`config.mk`:
```
export PLATFORM = ihp-sg13g2
export DESIGN_NAME = fixed_range_reduce
export DESIGN_NICKNAME = d
export VERILOG_FILES = /design/src/rtl/fixed_rr_pkg.sv /design/src/rtl/fixed_rr_align.sv /design/src/rtl/fixed_range_reduce.sv
export SDC_FILE = /design/constraint.sdc
export NUM_CORES = 2
export LEC_CHECK = 0
export BUFFER_PORTS_ARGS = -buffer_cell sg13g2_buf_1
export CAP_MARGIN = 15
export CORE_AREA = 20 20 470 698
export CTS_CLUSTER_SIZE = 5
export DETAILED_ROUTE_END_ITERATION = 6
export DIE_AREA = 0 0 490 718
export PLACE_DENSITY = 0.43
export SYNTH_ARGS = -nofsm -noshare
export SYNTH_HDL_FRONTEND = slang
export SYNTH_SLANG_ARGS = --single-unit
```
`constraint.sdc`:
```
create_clock -name ck2 -period 5.7 [get_ports ck2]
set_input_delay 0.855 -clock ck2 [delete_from_list [all_inputs] [get_ports ck2]]
set_output_delay 0.855 -clock ck2 [all_outputs]
set_load 0.01 [all_outputs]
```
`src/rtl/fixed_rr_pkg.sv`:
```
// Shared constants, Q-format widths and FSM state encoding for the
// exponential argument-reduction stage (fixed_range_reduce).
package fixed_rr_pkg;

  localparam int unsigned FRAC_W = 28;  // fractional bits of Q formats
  localparam int unsigned XF_W   = 36;  // signed Q8.28 operand
  localparam int unsigned P_W    = 68;  // signed Q10.56 product
  localparam int unsigned RR_W   = 40;  // residual working width
  localparam int unsigned K_W    = 12;  // working width of k before trim

  localparam logic [31:0] LN2     = 32'h0B17_217F;  // Q0.28
  localparam logic [31:0] INV_LN2 = 32'h1715_4765;  // Q2.28
  localparam logic [31:0] OVF_THR = 32'h42B1_7218;  // |x| bits, sign 0
  localparam logic [31:0] UNF_THR = 32'h42AE_AC50;  // |x| bits, sign 1

  typedef enum logic [2:0] {
    IDLE,
    CONV,
    KEST,
    RESID,
    DONE
  } state_t;

endpackage

```
`src/rtl/fixed_rr_align.sv`:
```
// Combinational float -> signed Q8.28 aligner. Truncates toward zero;
// exponent 0 (zero/denormal) yields zero. Results for magnitudes above the
// Q8.28 range are meaningless; the caller classifies those separately.
// Ports: sign, exp_f[7:0], man[22:0] in; xf[35:0] (signed), zero out.
module fixed_rr_align
  import fixed_rr_pkg::*;
(
  input  logic                   sign,
  input  logic [7:0]             exp_f,
  input  logic [22:0]            man,
  output logic signed [XF_W-1:0] xf,
  output logic                   zero
);

  logic [23:0]     mant;
  logic [XF_W-1:0] mag;
  logic [7:0]      rsh;

  // 1.m * 2^(e-127) in Q.28 is mant24 shifted left by (e - 122)
  always_comb begin
    mant = {1'b1, man};
    mag  = '0;
    rsh  = '0;
    zero = (exp_f == 8'd0);
    if (!zero) begin
      if (exp_f >= 8'd122) begin
        if (exp_f <= 8'd133) begin
          mag = XF_W'(mant) << (exp_f - 8'd122);
        end
      end else begin
        rsh = 8'd122 - exp_f;
        if (rsh < 8'd24) begin
          mag = XF_W'(mant >> rsh);
        end
      end
    end
    xf = sign ? -$signed(mag) : $signed(mag);
  end

endmodule

```
`src/rtl/fixed_range_reduce.sv`:
```
// Argument reduction x = k*ln2 + r for the fixed-point exp datapath.
// Optional macro FIXED_RR_NAN_EN: classify NaN operands on the nan port;
// when undefined nan is tied 0 and NaN falls into ovf/unf by magnitude.
// Ports: ck2/res (sync active-high), in_valid/in_ready/num operand
// handshake, out_valid/out_ready result handshake, r (Q3.28, sign 0),
// k (signed 8-bit), ovf/unf/nan class flags.
module fixed_range_reduce
  import fixed_rr_pkg::*;
(
  input  logic        ck2,
  input  logic        res,
  input  logic        in_valid,
  output logic        in_ready,
  input  logic [31:0] num,
  output logic        out_valid,
  input  logic        out_ready,
  output logic [31:0] r,
  output logic [7:0]  k,
  output logic        ovf,
  output logic        unf,
  output logic        nan
);

  state_t                   state;
  logic [31:0]              num_q;
  logic signed [XF_W-1:0]   xf_q;
  logic signed [K_W-1:0]    k_est;

  logic signed [XF_W-1:0]   align_xf;
  logic                     align_zero;
  logic signed [P_W-1:0]    p_c;
  logic signed [K_W-1:0]    k_est_c;
  logic signed [RR_W-1:0]   xf_ext, ln2_s, k_ext, rr_raw, rr_fix;
  logic signed [K_W-1:0]    k_fix;
  logic                     ovf_c, unf_c;

  fixed_rr_align u_align (
    .sign  (num_q[31]),
    .exp_f (num_q[30:23]),
    .man   (num_q[22:0]),
    .xf    (align_xf),
    .zero  (align_zero)
  );

  // Range classification on raw magnitude bits
  assign ovf_c = !num_q[31] && (num_q[30:0] > 31'(OVF_THR));
  assign unf_c =  num_q[31] && (num_q[30:0] > 31'(UNF_THR));

`ifdef FIXED_RR_NAN_EN
  logic nan_c;
  assign nan_c = (num_q[30:23] == 8'hFF) && (num_q[22:0] != 23'd0);
`else
  assign nan = 1'b0;
`endif

  // k estimate: floor(xf * 1/ln2) via arithmetic shift of the Q10.56 product
  always_comb begin
    p_c     = P_W'(xf_q) * P_W'($signed(INV_LN2));
    k_est_c = K_W'(p_c >>> 56);
  end

  // Residual with a single +/-ln2 correction for the truncated 1/ln2
  always_comb begin
    xf_ext = RR_W'(xf_q);
    ln2_s  = RR_W'(LN2);
    k_ext  = RR_W'(k_est);
    rr_raw = xf_ext - k_ext * ln2_s;
    rr_fix = rr_raw;
    k_fix  = k_est;
    if (rr_raw < 0) begin
      rr_fix = rr_raw + ln2_s;
      k_fix  = k_est - K_W'(1);
    end else if (rr_raw >= ln2_s) begin
      rr_fix = rr_raw - ln2_s;
      k_fix  = k_est + K_W'(1);
    end
  end

  // Control FSM; result registers update only on the edge entering DONE
  always_ff @(posedge ck2) begin
    if (res) begin
      state     <= IDLE;
      in_ready  <= 1'b1;
      out_valid <= 1'b0;
      r         <= '0;
      k         <= '0;
      ovf       <= 1'b0;
      unf       <= 1'b0;
`ifdef FIXED_RR_NAN_EN
      nan       <= 1'b0;
`endif
      num_q     <= '0;
      xf_q      <= '0;
      k_est     <= '0;
    end else begin
      case (state)
        IDLE: begin
          if (in_valid) begin
            num_q    <= num;
            in_ready <= 1'b0;
            state    <= CONV;
          end
        end
        CONV: begin
          xf_q  <= align_zero ? '0 : align_xf;
          state <= KEST;
`ifdef FIXED_RR_NAN_EN
          if (nan_c) begin
            {ovf, unf, nan} <= 3'b001;
            k         <= 8'h00;
            r         <= '0;
            out_valid <= 1'b1;
            state     <= DONE;
          end else
`endif
          if (ovf_c) begin
            ovf       <= 1'b1;
            unf       <= 1'b0;
`ifdef FIXED_RR_NAN_EN
            nan       <= 1'b0;
`endif
            k         <= 8'h7F;
            r         <= '0;
            out_valid <= 1'b1;
            state     <= DONE;
          end else if (unf_c) begin
            ovf       <= 1'b0;
            unf       <= 1'b1;
`ifdef FIXED_RR_NAN_EN
            nan       <= 1'b0;
`endif
            k         <= 8'h80;
            r         <= '0;
            out_valid <= 1'b1;
            state     <= DONE;
          end
        end
        KEST: begin
          k_est <= k_est_c;
          state <= RESID;
        end
        RESID: begin
          r         <= {1'b0, 31'(rr_fix)};
          k         <= 8'(k_fix);
          ovf       <= 1'b0;
          unf       <= 1'b0;
`ifdef FIXED_RR_NAN_EN
          nan       <= 1'b0;
`endif
          out_valid <= 1'b1;
          state     <= DONE;
        end
        DONE: begin
          if (out_ready) begin
            out_valid <= 1'b0;
            in_ready  <= 1'b1;
            state     <= IDLE;
          end
        end
        default: state <= IDLE;
      endcase
    end
  end

endmodule

```
==> summary.md <==
| Metric | Value |
|---|---|
| Reg area | `roughly 6100 µm²` |
| CTS tree | `done` |
| Clock skew | `around 0.035 ns` |
| WL Metal2 | `between 150,000 and 200,000 µm` |
| PortBufs | `78` |
| CTS Sinks | `~120` |
| GP Congestion | `between 0.5 and 0.6` |
| Cell Pwr Density | `~130 nW/µm²` |
| DRT Wirelength | `approximately 300,000 µm` |
| TAP cells | `0` |
| Worst setup path class | `flop to flop` |
| Post-DP Area | `87,000 µm²` |
| Share of cells above drive strength 1 | `0.0416` |
| Worst-path cell with the longest stage delay | `dfrbpq_1` |
| Initial core utilization | `0.300` |
| Max-cap viol count | `0` |
| Detail Placement HPWL | `261,000 µm` |
| Slew @ Worst Pin | `0.668 ns` |
| Die W | `~490 µm` |
| Synth cell types | `45` |
| Via Count | `59,300` |
| Drt drc | `0` |
| Worst Path Max Fanout | `8` |
| Max-fanout violation count | `1` |
| First-pass GRT wire length | `roughly 420,000 µm` |
| CTS Hold Bufs | `0` |
| H-tree depth | `5` |
| Clock transition at path regs | `about 0.020 ns` |
| Arrival @ worst endpoint | `~5.6 ns` |
| Post-Syn Area | `a little over 90,000 µm²` |
| Period utilisation layout | `0.945` |
| Final slew viol count | `0` |
| Synth Warn # | `1` |
| Fin crit period | `around 5.4 ns` |
| Fillers | `21,500` |
| Setup-failing EPs final | `0` |
| Rel. slew slack | `0.734` |
| Yosys reg bits | `approximately 120` |
| Cells after Synth | `approximately 8,400` |
| Post-synthesis sequential area ratio | `0.0664` |
| Vias per cell | `roughly 7.0` |
| Detail Route Antenna Nets | `0` |
| FP Rows | `178` |
| HP Class | `flop to flop` |
| Crit path capture type | `flop` |
| Max VDD drop | `26,900 µV` |
| Hold slack | `between 0.2 and 0.3 ns` |
| Ant. Diodes | `0` |
| CP required | `~5.9 ns` |
| Latest clock arrival within the worst-skew pair | `0.32 ns` |
| Worst path bufs/invs | `6` |
| Lkg Pwr | `roughly 13 µW` |
| Fin. Hold Viols | `0` |
| Vias in the first global route | `53,600` |
| Fmax | `between 150 and 200 MHz` |
| Die area | `approximately 350,000 µm²` |
| Area of the multi-input gates | `slightly above 70,000 µm²` |
| Commonest non-fill, non-tap cell in the layout | `buf_1` |
| Gr usage total | `0.105` |
| CP Launch Type | `flop` |
| CTS Root Cell | `buf_16` |
| Largest net degree at the start of global routing | `17` |
| CP max stage delay | `~0.34 ns` |
| Initial DRT Pass Iterations | `5` |
| CTS Buf Count | `just under 50` |
| Die Y-Extent | `a little over 700 µm` |
| Wirelength per Cell | `35.3 µm` |
| Detail Route Metal4 WL | `roughly 36,000 µm` |
| Syn Area/Cell | `approximately 11 µm²` |
| Crit path max-delay family | `XOR/XNOR gates` |
| RSZ-0062 raised after global routing | `true` |
| Top cell by count, worst path | `xnor2_1` |
| Ys flop type | `dfrbpq_1` |
| Outcome | `complete, but fails checks` |
| Routed length on Metal3 | `about 110,000 µm` |
| Initial antenna violation count | `2` |
| Ports | `a little over 80` |
| Initial DRC Count | `approximately 5,400` |
| CTS Buffer Depth | `3` |
| Layout area overhead | `0.438%` |
| Failing checks | `max-fanout violations` |
| Design area | `91,100 µm²` |
| Overflow after GRT | `0` |
| Commonest cells after routing, fill and taps aside | `buf_1 (995), xnor2_1 (949), nand2_1 (885)` |
| Layout Nets | `~8,500` |
| Core area | `a little over 300,000 µm²` |
[tightest hold or removal path, stage by stage, from the launching register on]
cell      delay [ns]
dfrbpq_1        0.17
nand2_1         0.04
o21ai_1         0.04
[cells in the mapped netlist, types with 24 or more instances]
cell / count / area share
xnor2_1: 949 / 0.15
buf_4: 118 / 0.019
or4_1: 24 / 0.0038
nand2b_1: 209 / 0.021
nand2_1: 894 / 0.072
nor2_1: 770 / 0.062
or2_1: 170 / 0.017
and3_1: 73 / 0.010
a221oi_1: 195 / 0.031
o21ai_1: 773 / 0.077
nor4_1: 78 / 0.0094
nor2b_1: 150 / 0.015
dfrbpq_1: 123 / 0.066
nand4_1: 89 / 0.011
a21oi_1: 707 / 0.071
and2_1: 205 / 0.021
mux2_1: 151 / 0.030
nand3_1: 274 / 0.027
buf_2: 263 / 0.026
buf_1: 735 / 0.059
inv_1: 194 / 0.012
nor3_1: 178 / 0.018
a22oi_1: 201 / 0.024
and4_1: 38 / 0.0061
a21o_1: 202 / 0.028
xor2_1: 288 / 0.046
nand3b_1: 73 / 0.010
or3_1: 54 / 0.0076
buf_8: 117 / 0.030
[cell families (layout without fill, tap and decap cells)]
logic type                count (synthesis)  in the layout  share of synthesized area
and+or+nand+nor                        3309           3309                      0.314
xor gates and xnor gates               1237           1237                      0.198
AOI/OAI and AO/OA                      2086           2086                      0.233
other                                     2            125                   0.000160
muxes                                   174            174                     0.0397
DFF                                     123            123                     0.0664
buffers and inverters                  1443           1454                      0.149
[metrics by stage]
stage          power (µW)  TNS (ns)  utilization  setup slack, ns  instances
3_3_place_gp         9970   -0.0470        0.287          -0.0470       8276
4_1_cts             11800   -0.0252        0.295          -0.0252       8330
6_report            12000         0        0.301            0.314       8508
5_1_grt             13000   -0.0754        0.301          -0.0349       8508
3_5_place_dp        10100   -0.0655        0.287          -0.0535       8276
2_1_floorplan        8510         0            -             1.21       8497
[registers in the layout, summed over array words and instances (netlist names)]
signal and flops:
r 31, xf_q 36, state 3, out_valid 1, k_est 9, unf 1, in_ready 1, ovf 1
num_q 32, k 8
[power breakdown]
group	switching [µW]	internal, µW
clock network	456	1250
registers	59.9	1250
logic	5330	3630
total	5850	6130
[layer usage]
metal	up-vias	GRT usage	part of all wire
Metal1	28200	-	-
Metal2	28000	0.284	0.52
Metal5	-	0	0.00073
Metal3	3054	0.134	0.36
Metal4	27	0.0206	0.12
[final timing paths]
| check | startpoint | to | slack, ns | cells after the start |
|---|---|---|---|---|
| worst max register to register | xf_q[30] | k_est[5] | 0.31 | 33 |
| worst max-delay path | xf_q[30] | k_est[5] | 0.31 | 33 |
| worst min-delay path | r[1] | r[1] | 0.28 | 2 |
| worst min register to register | r[1] | r[1] | 0.28 | 2 |
[repair_timing]
item                                    CTS  global route
pin swaps                                 3           108
setup buffers                             0           178
resized for setup                         3            85
endpoints found under the setup margin    3            40
gates cloned                              0             0
[area by class of cell]
class / instances / share of cell area
clock buffers: 49 / 0.0244
clock inverters: 5 / 0.000299
multi-input cells: 6806 / 0.783
repair buffers: 1193 / 0.103
flip-flops and latches: 123 / 0.0664
tie cells: 125 / 0.00996
inverters: 207 / 0.0127
Note: power is estimated with default switching activity, not from simulation.
